## src/rtl/bus_controller.sv

```systemverilog
// bus_controller: sequences 1..4 byte transfers over a shared byte bus with two address latches.
// Option: define BUS_CONTROLLER_LATCH_SKIP_EN to skip the high-address latch when address[15:8] is unchanged.
module bus_controller #(
   parameter int unsigned ACCESS_CYCLES = 32'd2
) (
   input  logic        clk,
   input  logic        rst,
   input  logic [23:0] address,
   input  logic        read,
   input  logic        write,
   input  logic [1:0]  byteCount,
   input  logic [31:0] dataIn,
   output logic [31:0] dataOut,
   output logic        dataOutReady,
   output logic        dataInReady,
   output logic [7:0]  busOut,
   output logic        busOe,
   input  logic [7:0]  busIn,
   output logic        addressLatch0,
   output logic        addressLatch1,
   output logic        ramChipEnable,
   output logic        ramRead,
   output logic        ramWrite,
   output logic        romChipEnable,
   output logic        romRead
);

   localparam logic [2:0] IDLE    = 3'd0;
   localparam logic [2:0] LAT_LO  = 3'd1;
   localparam logic [2:0] LAT_HI  = 3'd2;
   localparam logic [2:0] ACCESS  = 3'd3;
   localparam logic [2:0] RECOVER = 3'd4;
   localparam logic [2:0] DONE    = 3'd5;

   localparam logic [3:0] ACC_LAST = 4'(ACCESS_CYCLES - 32'd1);

   logic [2:0]  state_r, nextState_s;
   logic [15:0] addr_r, nextAddr_s;
   logic [1:0]  count_r, nextCount_s;
   logic [1:0]  byteIdx_r, nextIdx_s;
   logic [31:0] data_r, nextData_s;
   logic        isRead_r, nextIsRead_s;
   logic [3:0]  accCnt_r, nextAcc_s;

   logic [7:0]  busOut_s, wrByte_s;
   logic        busOe_s, lat0_s, lat1_s, ramCe_s, ramRd_s, ramWr_s, romCe_s, romRd_s;
   logic        outRdy_s, inRdy_s, sampleByte_s;
   logic        unusedAddrHi_s;

   assign unusedAddrHi_s = ^address[23:16];
   assign sampleByte_s   = (state_r == ACCESS) && (accCnt_r == ACC_LAST) && isRead_r;

   // Next-state and transfer bookkeeping.
   always_comb begin
      nextState_s  = state_r;
      nextAddr_s   = addr_r;
      nextCount_s  = count_r;
      nextIdx_s    = byteIdx_r;
      nextData_s   = data_r;
      nextIsRead_s = isRead_r;
      nextAcc_s    = accCnt_r;
      case (state_r)
         IDLE: begin
            if (read || write) begin
               nextState_s  = LAT_LO;
               nextAddr_s   = address[15:0];
               nextCount_s  = byteCount;
               nextData_s   = dataIn;
               nextIsRead_s = read;
               nextIdx_s    = 2'd0;
            end else begin
               nextState_s  = IDLE;
            end
         end
         LAT_LO: begin
            nextAcc_s = 4'd0;
`ifdef BUS_CONTROLLER_LATCH_SKIP_EN
            // Address only ever steps by one, so the high byte moved iff the low byte wrapped to zero.
            if ((byteIdx_r != 2'd0) && (addr_r[7:0] != 8'h00)) begin
               nextState_s = ACCESS;
            end else begin
               nextState_s = LAT_HI;
            end
`else
            nextState_s = LAT_HI;
`endif
         end
         LAT_HI: begin
            nextState_s = ACCESS;
            nextAcc_s   = 4'd0;
         end
         ACCESS: begin
            if (accCnt_r == ACC_LAST) begin
               nextState_s = RECOVER;
            end else begin
               nextState_s = ACCESS;
               nextAcc_s   = accCnt_r + 4'd1;
            end
         end
         RECOVER: begin
            if (byteIdx_r != count_r) begin
               nextState_s = LAT_LO;
               nextIdx_s   = byteIdx_r + 2'd1;
               nextAddr_s  = addr_r + 16'd1;
            end else begin
               nextState_s = DONE;
            end
         end
         DONE:    nextState_s = IDLE;
         default: nextState_s = IDLE;
      endcase
   end

   // Bus outputs decoded from the upcoming state so the registered outputs line up with it.
   always_comb begin
      busOut_s = 8'h00;
      busOe_s  = 1'b0;
      lat0_s   = 1'b0;
      lat1_s   = 1'b0;
      ramCe_s  = 1'b0;
      ramRd_s  = 1'b0;
      ramWr_s  = 1'b0;
      romCe_s  = 1'b0;
      romRd_s  = 1'b0;
      outRdy_s = 1'b0;
      inRdy_s  = 1'b0;
      wrByte_s = nextData_s[{nextIdx_s, 3'b000} +: 8];
      case (nextState_s)
         LAT_LO: begin
            busOe_s  = 1'b1;
            busOut_s = nextAddr_s[7:0];
            lat0_s   = 1'b1;
         end
         LAT_HI: begin
            busOe_s  = 1'b1;
            busOut_s = nextAddr_s[15:8];
            lat1_s   = 1'b1;
         end
         ACCESS: begin
            if (nextIsRead_s) begin
               ramCe_s = nextAddr_s[15];
               ramRd_s = nextAddr_s[15];
               romCe_s = ~nextAddr_s[15];
               romRd_s = ~nextAddr_s[15];
            end else if (nextAddr_s[15]) begin
               ramCe_s  = 1'b1;
               ramWr_s  = 1'b1;
               busOe_s  = 1'b1;
               busOut_s = wrByte_s;
            end else begin
               busOe_s  = 1'b0;   // ROM cannot be written: bus stays idle
            end
         end
         DONE: begin
            outRdy_s = nextIsRead_s;
            inRdy_s  = ~nextIsRead_s;
         end
         default: busOe_s = 1'b0;
      endcase
   end

   // State, datapath and registered outputs.
   always_ff @(posedge clk) begin
      if (rst) begin
         state_r       <= IDLE;
         addr_r        <= 16'h0000;
         count_r       <= 2'd0;
         byteIdx_r     <= 2'd0;
         data_r        <= 32'h0000_0000;
         isRead_r      <= 1'b0;
         accCnt_r      <= 4'd0;
         dataOut       <= 32'h0000_0000;
         dataOutReady  <= 1'b0;
         dataInReady   <= 1'b0;
         busOut        <= 8'h00;
         busOe         <= 1'b0;
         addressLatch0 <= 1'b0;
         addressLatch1 <= 1'b0;
         ramChipEnable <= 1'b0;
         ramRead       <= 1'b0;
         ramWrite      <= 1'b0;
         romChipEnable <= 1'b0;
         romRead       <= 1'b0;
      end else begin
         state_r       <= nextState_s;
         addr_r        <= nextAddr_s;
         count_r       <= nextCount_s;
         byteIdx_r     <= nextIdx_s;
         data_r        <= nextData_s;
         isRead_r      <= nextIsRead_s;
         accCnt_r      <= nextAcc_s;
         dataOutReady  <= outRdy_s;
         dataInReady   <= inRdy_s;
         busOut        <= busOut_s;
         busOe         <= busOe_s;
         addressLatch0 <= lat0_s;
         addressLatch1 <= lat1_s;
         ramChipEnable <= ramCe_s;
         ramRead       <= ramRd_s;
         ramWrite      <= ramWr_s;
         romChipEnable <= romCe_s;
         romRead       <= romRd_s;
         // First byte of a read clears the upper lanes so short reads return zeros above byteCount.
         if (sampleByte_s && (byteIdx_r == 2'd0)) begin
            dataOut <= {24'h000000, busIn};
         end else if (sampleByte_s) begin
            dataOut[{byteIdx_r, 3'b000} +: 8] <= busIn;
         end else begin
            dataOut <= dataOut;
         end
      end
   end

endmodule

```

## config.mk

```make
export PLATFORM = ihp-sg13g2
export DESIGN_NAME = bus_controller
export DESIGN_NICKNAME = d
export VERILOG_FILES = /design/src/rtl/bus_controller.sv
export SDC_FILE = /design/constraint.sdc
export NUM_CORES = 1
export LEC_CHECK = 0
export BUFFER_PORTS_ARGS = -buffer_cell sg13g2_buf_2
export CELL_PAD_IN_SITES_DETAIL_PLACEMENT = 0
export CELL_PAD_IN_SITES_GLOBAL_PLACEMENT = 1
export CORE_ASPECT_RATIO = 2
export CORE_UTILIZATION = 40
export DETAILED_ROUTE_END_ITERATION = 16
export PLACE_DENSITY_LB_ADDON = 0.25
export SYNTH_ARGS = -nofsm -noshare
export SYNTH_HDL_FRONTEND = slang
export SYNTH_SLANG_ARGS = --single-unit
```

## constraint.sdc

```tcl
create_clock -name clk -period 1.5 [get_ports clk]
set_input_delay 0 -clock clk [delete_from_list [all_inputs] [get_ports clk]]
set_output_delay 0 -clock clk [all_outputs]
set_load 0.03 [all_outputs]
```

After elaboration in Yosys (flattened, before gate mapping):

Cells that the tools add are included.

* input bits: 70
* bits in registers: 109
* word-level logic and storage cells: 85
* output and inout bits: 50

* add/subtract/negate cells: 4
* equal/unequal tests: 11
* reduce and logical (&&, ||, !) cells: 16
* bitwise operators: 4
* mux-type cells: 28
* shift operators: 3

Operators with widths (count)
* 32-bit two-way mux: 2
* 32-bit bitwise mux: 1
* 16-bit two-way mux: 2
* 8-bit two-way mux: 4
* 16-bit case mux with 2 select lines: 1
* 8-bit by 7-bit variable shift with 32-bit output (first input constant): 1
* 32-bit by 6-bit indexed part select with 8-bit output: 1
* 8-bit by 7-bit indexed part select with 32-bit output: 1
* 8-bit case mux with 3 select lines: 1
* 16-bit by 1-bit adder with 16-bit output (second input constant): 1
* 3-bit case mux with 5 select lines: 1
* 3-bit by 2-bit == test with 1-bit output (second input constant): 4
* 2-bit OR reduction: 5
* 1-bit two-way mux: 8
* 4-bit case mux with 2 select lines: 1
* 5-bit negator with 7-bit output: 1
* 3-bit by 1-bit == test with 1-bit output (second input constant): 2
* 3-bit == test (second input constant): 2
* 3-bit two-way mux: 2
* 4-bit by 1-bit adder with 4-bit output (second input constant): 1
* 4-bit by 1-bit == test with 1-bit output (second input constant): 1
* 2-bit two-way mux: 2
* 4-bit two-way mux: 1
* 1-bit inverter: 4
* 12 further kinds: 16

Longest topological paths before layout:

Gate-level depths: netlist of run 1.

* depth in word-level cells: 7
* gate-level depth with buffers: 11
* gate-level depth less buffers: 7

Worst setup path after synthesis of run 1:

Ideal clock, no wire load.

* path kind: register to register
* start point: register addr_r[0]
* end point: register busOe
* cell stages (with the launch flop): 10
* buffers on the path: 2
* setup slack: 0.080 ns
* library setup time: 0.126 ns
* arrival: 1.294 ns
* required time: 1.374 ns
* clock period less this slack: 1.420 ns
* cell sequence: dfrbpq_1 > buf_8 > and4_1 > buf_8 > nand3_1 > nor4_2 > nand4_1 > mux2_1 > o21ai_1 > a21oi_1

* cells in the longest elaborated chain, start to end: 6

RTL lines
* start, declared: RTL line 38 `logic [15:0] addr_r, nextAddr_s;`
* start signal, assigned: RTL line 186 `addr_r <= nextAddr_s;`
* 16-bit by 1-bit adder with 16-bit output: RTL line 104 `nextAddr_s = addr_r + 16'd1;`
* 16-bit two-way mux: RTL line 101 `if (byteIdx_r != count_r) begin`
* 16-bit case mux with 2 select lines: RTL line 62 `case (state_r)`
* 1-bit two-way mux: RTL line 145 `end else if (nextAddr_s[15]) begin`
* 1-bit two-way mux: RTL line 140 `if (nextIsRead_s) begin`
* 1-bit case mux with 2 select lines: RTL line 128 `case (nextState_s)`
* end signal, assigned: RTL line 195 `busOe <= busOe_s;`
* end, declared: RTL line 17 `output logic busOe,`

Every way passes these cells.
A chain may end at the register's enable or synchronous reset.

Final worst setup path of run 1:

* start point: register addr_r[1]
* end point: register busOut[1]

* cells in the longest elaborated chain, start to end: 6
* elaborated cells between the ends (all ways): 7
* those cells by class: add/sub (1); mux (6)

RTL lines
* 16-bit by 1-bit adder with 16-bit output: RTL line 104
* 16-bit two-way mux: RTL line 101
* 16-bit case mux with 2 select lines (*): RTL line 62
* 8-bit two-way mux: RTL line 145
* 8-bit two-way mux: RTL line 140
* 8-bit case mux with 3 select lines (*): RTL line 128
* end signal, assigned: RTL line 194 `busOut <= busOut_s;`
* end, declared: RTL line 16 `output logic [7:0] busOut,`

Mark *: on every way between the ends. The rest lies on a longest branch, timed or not.

==> results of run 1 <==
==> cells in the final DEF, fill, tap and decap left out, drive strengths merged <==
master / synthesis / layout
dlygate4sd3: 0 / 55
and3: 8 / 8
nand2b: 11 / 11
inv: 19 / 22
nor3: 17 / 17
and4: 1 / 1
nand2: 158 / 158
or2: 8 / 8
dfrbpq: 109 / 109
mux4: 3 / 3
a21o: 5 / 5
xnor2: 7 / 7
nor4: 6 / 6
nor2b: 4 / 4
a21oi: 94 / 94
nand3b: 1 / 1
nor2: 31 / 31
a22oi: 17 / 17
buf: 51 / 232
mux2: 14 / 14
tiehi: 1 / 109
xor2: 3 / 3
a221oi: 4 / 4
o21ai: 32 / 32
nand4: 4 / 4
and2: 13 / 13
nand3: 17 / 17
==> area by class of cell <==
type                       count  area share [%]
sequential                   109            37.9
multi-input combinational    458            30.5
timing repair buffer         270            19.8
tie                          109            5.62
clock buffer                  17            5.32
inverter                      19           0.747
clock inverter                 3           0.116
==> how the worst min path moves through the flow <==
stage | depth (start not counted) | from | slack (ns) | end
finish | 5 | address[5] | 0.04 | busOut[5]$_SDFF_PP0_
global route | 4 | address[15] | 0.07 | ramChipEnable$_SDFF_PP0_
CTS | 5 | address[5] | 0.01 | busOut[5]$_SDFF_PP0_
detailed placement | 2 | rst | 0.17 | state_r[1]$_SDFF_PP0_
global placement | 2 | rst | 0.17 | state_r[1]$_SDFF_PP0_
floorplan | 2 | byteCount[0] | 0.11 | count_r[0]$_SDFFE_PP0P_
==> layer usage <==
metal,vias to the layer above,part of all wire [%],global-route usage [%]
Metal1,2820,-,-
Metal4,0,7.5,1.72
Metal3,200,35,10.8
Metal5,-,0,0
Metal2,2393,57,24.5
==> power by group <==
group / switching (W) / internal, W / total [W]
clock network: 0.000828 / 0.00160 / 0.00243
logic: 0.000531 / 0.000411 / 0.000942
registers: 0.0000739 / 0.00417 / 0.00425
total: 0.00143 / 0.00619 / 0.00762
==> kinds of logic (layout without fill, tap and decap cells) <==
logic type,after synthesis,in the layout,synth area share [%]
and+or+nand+nor,279,279,22.4
DFF,109,109,52.5
buffers and inverters,70,309,5.74
other,1,109,0.0713
muxes,17,17,3.62
xor gates and xnor gates,10,10,1.43
AOI/OAI and AO/OA,152,152,14.3
==> state kept, by name, indices dropped and copies added (netlist names) <==
name,count
accCnt_r,4
addr_r,16
addressLatch0,1
addressLatch1,1
busOe,1
busOut,8
byteIdx_r,2
count_r,2
dataInReady,1
dataOut,32
dataOutReady,1
data_r,32
isRead_r,1
ramChipEnable,1
ramRead,1
ramWrite,1
romRead,1
state_r,3
==> critical path: stages, from the launching register on <==
cell and delay (ns):
dfrbpq_1 0.20, and4_1 0.17, buf_1 0.11, and3_2 0.20, nand4_1 0.14, mux2_1 0.18
nand2_1 0.07, a22oi_1 0.13, nand3_1 0.08
==> stage by stage <==
stage	setup TNS (ns)	hold WS (ns)	area, um2	power (W)
floorplan	0	0.106	11000	0.00477
finish	0	0.0408	14100	0.00762
CTS	0	0.0114	13900	0.00766
global placement	0	0.167	12200	0.00509
global route	-0.0370	0.0668	14100	0.00789
detailed placement	0	0.172	12200	0.00511
==> repair_timing <==
action | 4_1_cts | 5_1_grt
hold endpoints to repair | 79 | 0
hold buffers | 55 | 0
gates resized for setup | 0 | 21
endpoints found under the setup margin | 0 | 45
setup buffers | 0 | 13
==> results_dict.tcl, run 1 <==
set metrics [dict create \
    die-area_mm2 0.0385 \
    cts-root-buf "buf_8" \
    via_per_inst 5.50 \
    irDropWorstVdd_mv 14.8 \
    drv_fanout 1 \
    crit_arrival_ns 1.58 \
    clock_skew_ns 0.00433 \
    tightestPinTransition_ns 0.285 \
    ys_types 33 \
    tapcell.inserted 0 \
    outcome "complete, but fails checks" \
    seq_area_mm2 0.00534 \
    grt_overflow 0 \
    yosys.area.top_type "dfrbpq_1" \
    syn_inst 638 \
    grtUsageTotal_pct 8.84 \
    vias 5413 \
    syn_avg_cell_area_um2 16.0 \
    path_class "flop to flop" \
    yosys-top-cells-area "dfrbpq_1 52%, nand2_1 11%, a21oi_1 8.3%, o21ai_1 2.9%, mux2_1 2.5%" \
    wl_um 24800 \
    multi_input_area_mm2 0.00429 \
    path_max_fanout 4 \
    area_delta_synth_final_pct 38.4 \
    critPathCaptureType "flop" \
    coreArea_mm2 0.0250 \
    mappedNetlistArea_mm2 0.0102 \
    grt_pass1_vias 5433 \
    leakage_nw 764 \
    io_pins 120 \
    clk_pin_slew_ns 0.03 \
    crit_end "busOut[1]$_SDFF_PP0_" \
    max_freq_mhz 709 \
    dpl.hpwl_um 20000 \
    die_h_um 261 \
    clockBufferDepth 2 \
    start_util_pct 40.6 \
    cts_sinks 109 \
    cts_tree "done" \
    fill_cells 1413 \
    postRouteAntennaNets 0 \
    drtIter0Drc 354 \
    period_needed_ns 1.41 \
    synth_most_common_cell "nand2_1" \
    final_net_count 1054 \
    synth_seq_cells 109 \
    finalMaxSlewViolations 0 \
    synth_warnings 1 \
    clock_latency_ns 0.30 \
    synth_top_area_share_pct 52.5 \
    cap_violations 0 \
    relSlewSlack_pct 88.6 \
    dp_slack_ns 0.0157 \
    synthTopCellsByCount "158 x nand2_1, 109 x dfrbpq_1, 93 x a21oi_1" \
    routabilityCongestion 0.531 \
    htree_levels 4 \
    dp_cells 897 \
    r2r_slack_ns 0.09 \
    final_cells 985 \
    timing.rr.start "addr_r[1]$_SDFF_PP0_" \
    n_antenna_cell 0 \
    reg2reg_depth 8 \
    portBuffers 111 \
    first_pass_iters 4 \
    drt-metal2-wl_um 14100 \
    post-route-util_pct 56.2 \
    period_share_pct 94.0 \
    cp_data_required_time_ns 1.67 \
    wl_metal4_um 1870 \
    min_path_type "primary input to flop" \
    synth_ff_type "dfrbpq_1" \
    metal3_wirelength_um 8800 \
    drive_gt1_share_pct 17.6 \
    grt_start_max_net_pins 17 \
    setup_viol 0 \
    crit_path_start_kind "flop" \
    rows 59 \
    numCtsBuffers 17 \
    ys_seq_area_share_pct 52.5 \
    violations "fanout limit" \
    hold_violations 0 \
    grt_pass1_wl_um 37800 \
    p_per_area_mw_per_mm2 541 \
    startpoint "addr_r[1]$_SDFF_PP0_" \
    routedWlPerCell_um 25.2 \
    timing.final.ws_setup_ns 0.0900 \
    drc 0 \
    reg2reg_to "busOut[1]$_SDFF_PP0_" \
    antenna_found_initial 0 \
    die_w_um 148 \
]
No activity file was read; power rests on OpenSTA's default activity.
==> run 2: changes to the inputs <==
--- a/config.mk
+++ b/config.mk
@@ -12,6 +12,7 @@
 export CORE_UTILIZATION = 40
 export DETAILED_ROUTE_END_ITERATION = 16
 export PLACE_DENSITY_LB_ADDON = 0.25
+export REMOVE_ABC_BUFFERS = 1
 export SYNTH_ARGS = -nofsm -noshare
 export SYNTH_HDL_FRONTEND = slang
 export SYNTH_SLANG_ARGS = --single-unit
==> run 2 against run 1 <==
  * The run still ends with fanout limit unresolved
  * Via count up 0.63%
  * Cell count up 0.10%
  * Count of clock-buffer cells in the layout unchanged
  * Worst hold slack worse by 0.020 ns
  * Register-to-register slack worse by 0.04 ns
  * Critical path depth up 1
  * Clock power about the same
  * Largest power group unchanged
==> results_dict.tcl, run 2 (same netlist as run 1, synthesis figures left out) <==
set metrics [dict create \
    routedWlPerCell_um 25.0 \
    outcome "complete, but fails checks" \
    die_h_um 261 \
    final_cell_mix "157 x nand2_1, 124 x buf_2, 109 x tiehi" \
    final_common_cell "nand2_1" \
    n_antenna_cell 0 \
    area_delta_synth_final_pct 38.0 \
    clock_latency_ns 0.30 \
    reg_top3 "dataOut: 32 flops, data_r: 32 flops, addr_r: 16 flops" \
    period_needed_ns 1.45 \
    violations "fanout limit" \
    rows 59 \
    path_class "flop to flop" \
    max_freq_mhz 689 \
    relSlewSlack_pct 84.4 \
    grtUsageTotal_pct 8.73 \
    dp_slack_ns -0.0674 \
    dp_cells 896 \
    antenna_found_initial 0 \
    final_net_count 1055 \
    start_util_pct 40.6 \
    post-route-util_pct 56.1 \
    cp_slowest_cell "dfrbpq_1" \
    share_seq_of_total_power_pct 55.4 \
    swShare_pct 19.0 \
    crit_path_start_kind "flop" \
    tightestPinTransition_ns 0.392 \
    path_max_fanout 7 \
    grt_start_max_net_pins 17 \
    cts_tree "done" \
    leakage_nw 768 \
    routabilityCongestion 0.522 \
    io_pins 120 \
    comb_power_share_pct 12.6 \
    p_clk_share_pct 32.0 \
    period_share_pct 96.8 \
    setup_tns_ns 0 \
    via_per_inst 5.52 \
    rsz0062_at_grt "true" \
    postRouteAntennaNets 0 \
    cts_sinks 109 \
    clk_pin_slew_ns 0.03 \
    dpl.hpwl_um 19700 \
    min_path_type "primary input to flop" \
    final_cells 986 \
    crit_family "XOR/XNOR gates" \
    path_cells "xor2_1, nor2_2, nor3_2, xnor2_1, buf_8, buf_1, mux2_1, nor2_1, o21ai_1" \
    critPathCaptureType "flop" \
    power.switching_w 0.00146 \
    grt_pass1_wl_um 37300 \
    p_per_area_mw_per_mm2 545 \
    cp_data_required_time_ns 1.68 \
    vias 5447 \
    path_buf_inv 2 \
    slowest_delay_ns 0.20 \
    first_pass_iters 4 \
    finalMaxSlewViolations 0 \
    portBuffers 111 \
    crit_arrival_ns 1.63 \
    cts-root-buf "buf_8" \
    hold_violations 0 \
    grt_overflow 0 \
    htree_levels 4 \
    drtIter0Drc 320 \
    timing.final.ws_setup_ns 0.0487 \
    drv_fanout 1 \
    die-area_mm2 0.0385 \
    cap_violations 0 \
    wl_um 24600 \
    setup_viol 0 \
    tapcell.inserted 0 \
    drc 0 \
    clock_skew_ns 0.00327 \
    p_int_w 0.00620 \
    holdWs_ns 0.0210 \
    clockBufferDepth 2 \
    grt_pass1_vias 5460 \
    coreArea_mm2 0.0250 \
    drive_gt1_share_pct 17.1 \
    irDropWorstVdd_mv 9.37 \
    die_w_um 148 \
    numCtsBuffers 17 \
    fill_cells 1410 \
]
## run 2: power groups by stage
stage	sequential [W]	clock [W]	combinational (W)
2_1_floorplan	0.00430	0	0.000424
6_report	0.00425	0.00245	0.000963
5_1_grt	0.00426	0.00261	0.00106
3_5_place_dp	0.00428	0	0.000835
4_1_cts	0.00424	0.00249	0.000924
3_3_place_gp	0.00428	0	0.000823
## run 2: area by class of cell
type	count	area, um2	area share [%]
flip-flops and latches	109	5350	38.1
repair buffers	271	2750	19.6
clock inverters	3	16.3	0.116
tie cells	109	791	5.63
multi-input cells	458	4280	30.5
inverters	19	103	0.737
clock buffers	17	749	5.34
## run 2: timing repair
item | CTS | global route
pin swaps | 2 | 15
setup endpoints to repair | 7 | 43
hold endpoints to repair | 74 | 0
hold buffers | 50 | 0
setup buffers | 3 | 17
gates resized for setup | 2 | 21
## run 2: worst min-delay path: cells and delay by family
kind	cells	cell delay, ns
buffers and inverters	2	0.14
AOI/OAI and AO/OA	2	0.12
and+or+nand+nor	1	0.03
## run 2: layer usage
layer	GRT usage, %	part of all wire (%)	routed length, um
Metal4	0.535	5.9	1440
Metal3	11.6	37	9210
Metal5	0	0	0
Metal2	24.2	57	14000
## run 2: per-stage QoR
step	cell area [um2]	power, W
finish	14000	0.00766
global route	14000	0.00793
CTS	13800	0.00766
detailed placement	12200	0.00512
global placement	12200	0.00510
floorplan	10500	0.00472
## run 2: path summary, 6_finish.rpt
| kind | from | to | slack, ns | cells past startpoint |
|---|---|---|---|---|
| setup / recovery | byteIdx_r[1]$_SDFF_PP0_ | busOut[5]$_SDFF_PP0_ | 0.05 | 9 |
| hold / removal | address[11] | addr_r[11]$_SDFF_PP0_ | 0.02 | 5 |
| setup reg to reg | byteIdx_r[1]$_SDFF_PP0_ | busOut[5]$_SDFF_PP0_ | 0.05 | 9 |
| hold reg to reg | dataOut[16]$_SDFFE_PP0P_ | dataOut[16]$_SDFFE_PP0P_ | 0.29 | 2 |
==> run 3: changes to the inputs <==
--- a/config.mk
+++ b/config.mk
@@ -9,6 +9,7 @@
 export CELL_PAD_IN_SITES_DETAIL_PLACEMENT = 0
 export CELL_PAD_IN_SITES_GLOBAL_PLACEMENT = 1
 export CORE_ASPECT_RATIO = 2
+export CORE_MARGIN = 30
 export CORE_UTILIZATION = 40
 export DETAILED_ROUTE_END_ITERATION = 16
 export PLACE_DENSITY_LB_ADDON = 0.25
==> constraint.sdc (replaced) <==
create_clock -name clk -period 1.5 [get_ports clk]
set_input_delay 0.075 -clock clk [delete_from_list [all_inputs] [get_ports clk]]
set_output_delay 0.075 -clock clk [all_outputs]
set_load 0.03 [all_outputs]
==> run 3 against run 2 <==
  * Via count fell by 1.9%
  * Critical endpoint is now busOut[7]$_SDFF_PP0_
  * Worst setup slack worse by 0.027 ns
  * Sequential share of layout area barely moved
  * The flow still finishes with violations (fanout limit)
  * Design area about the same
  * Highest routed layer is now Metal5
  * Cell count is 0.41% lower
  * Combinational power decreased by 0.6%
==> results_dict.tcl, run 3 (same netlist as run 1, synthesis figures left out) <==
set metrics [dict create \
    antenna_found_initial 0 \
    clockBufferDepth 2 \
    area_delta_synth_final_pct 37.9 \
    period_share_pct 98.5 \
    setup_tns_ns 0 \
    htree_levels 4 \
    p_per_area_mw_per_mm2 546 \
    min_path_type "primary input to flop" \
    die-area_mm2 0.0493 \
    max_freq_mhz 677 \
    portBuffers 111 \
    tapcell.inserted 0 \
    first_pass_iters 4 \
    drv_fanout 1 \
    die_w_um 173 \
    path_class "flop to flop" \
    start_util_pct 40.6 \
    clock_latency_ns 0.32 \
    rows 59 \
    grt_pass1_vias 5296 \
    vias 5343 \
    final_common_cell "nand2_1" \
    violations "fanout limit" \
    grt_overflow 0 \
    grtUsageTotal_pct 7.21 \
    routedWlPerCell_um 26.4 \
    leakage_nw 771 \
    die_h_um 286 \
    grt_pass1_wl_um 38500 \
    cap_violations 0 \
    path_cells "inv_1, buf_1, nand2_1, a21o_1, or2_1, nor3_1, buf_8, buf_1, nand3_1, nand3_1" \
    wl_um 26000 \
    dpl.hpwl_um 20700 \
    n_antenna_cell 0 \
    setup_viol 0 \
    clock_skew_ns 0.0282 \
    postLayoutCellArea_mm2 0.0140 \
    clk_pin_slew_ns 0.03 \
    crit_path_start_kind "flop" \
    via_per_inst 5.44 \
    post-route-util_pct 56.0 \
    final_cell_mix "153 x nand2_1, 134 x buf_2, 109 x tiehi" \
    path_max_fanout 8 \
    crit_arrival_ns 1.65 \
    cts-root-buf "buf_8" \
    finalMaxSlewViolations 0 \
    slowest_delay_ns 0.24 \
    routabilityCongestion 0.548 \
    hold_violations 0 \
    cp_data_required_time_ns 1.67 \
    irDropWorstVdd_mv 15.2 \
    cts_tree "done" \
    reg_top3 "dataOut: 32 flops, data_r: 32 flops, addr_r: 16 flops" \
    tightestPinTransition_ns 0.242 \
    drc 0 \
    cts_sinks 109 \
    relSlewSlack_pct 90.3 \
    numCtsBuffers 17 \
    cp_slowest_cell "dfrbpq_1" \
    critPathCaptureType "flop" \
    period_needed_ns 1.48 \
    grt_start_max_net_pins 17 \
    outcome "complete, but fails checks" \
    coreArea_mm2 0.0250 \
    total_power_w 0.00766 \
    drtIter0Drc 375 \
    rsz0062_at_grt "true" \
    final_net_count 1051 \
    fill_cells 1401 \
    placed_area_mm2 0.0123 \
    io_pins 120 \
    drive_gt1_share_pct 18.6 \
    postRouteAntennaNets 0 \
    holdWs_ns 0.0226 \
]
## run 3: critical path: cells and delay by family (launching register included)
kind / cells / cell delay (ns)
AOI/OAI and AO/OA: 1 / 0.12
buffers and inverters: 4 / 0.49
DFF: 1 / 0.24
and+or+nand+nor: 5 / 0.48
## run 3: area by class of cell
type / instances / area [um2] / share of cell area [%]
sequential: 109 / 5350 / 38.1
multi-input combinational: 458 / 4310 / 30.7
timing repair buffer: 267 / 2730 / 19.4
tie: 109 / 791 / 5.64
clock buffer: 17 / 749 / 5.34
inverter: 19 / 103 / 0.737
clock inverter: 3 / 16.3 / 0.116
## run 3: path summary, 6_finish.rpt
path	startpoint	end	slack, ns	depth (start not counted)
max	state_r[2]$_SDFF_PP0_	busOut[7]$_SDFF_PP0_	0.02	10
min	address[12]	addr_r[12]$_SDFF_PP0_	0.02	3
max reg2reg	state_r[2]$_SDFF_PP0_	busOut[7]$_SDFF_PP0_	0.02	10
min reg2reg	dataOut[23]$_SDFFE_PP0P_	dataOut[23]$_SDFFE_PP0P_	0.29	2
## run 3: report_power, final
part           total (W)  switching, W  internal [W]
Clock            0.00246      0.000853       0.00161
Combinational   0.000957      0.000536      0.000421
Sequential       0.00424     0.0000726       0.00417
Total            0.00766       0.00146       0.00620
## run 3: metrics by stage
step                      instances  setup slack, ns
final                           982           0.0221
after global routing            982           -0.152
after floorplan                 695           -0.539
after CTS                       965          0.00566
after detailed placement        900           0.0104
after global placement          900           0.0154
## run 3: per-layer routing
metal / wire length [um] / track usage, % / share of wire, % / vias to the layer above
Metal3: 10300 / 9.82 / 40 / 149
Metal4: 1320 / 0.227 / 5.1 / 4
Metal1: - / - / - / 2816
Metal2: 14300 / 19.8 / 55 / 2374
Metal5: 50 / 0 / 0.19 / -
## run 3: repair_timing
action / CTS / global route
gates cloned: 0 / 0
pin swaps: 0 / 20
hold buffers: 45 / 1
setup buffers: 0 / 17
gates resized for setup: 1 / 28
setup endpoints to repair: 1 / 51
hold endpoints to repair: 64 / 1
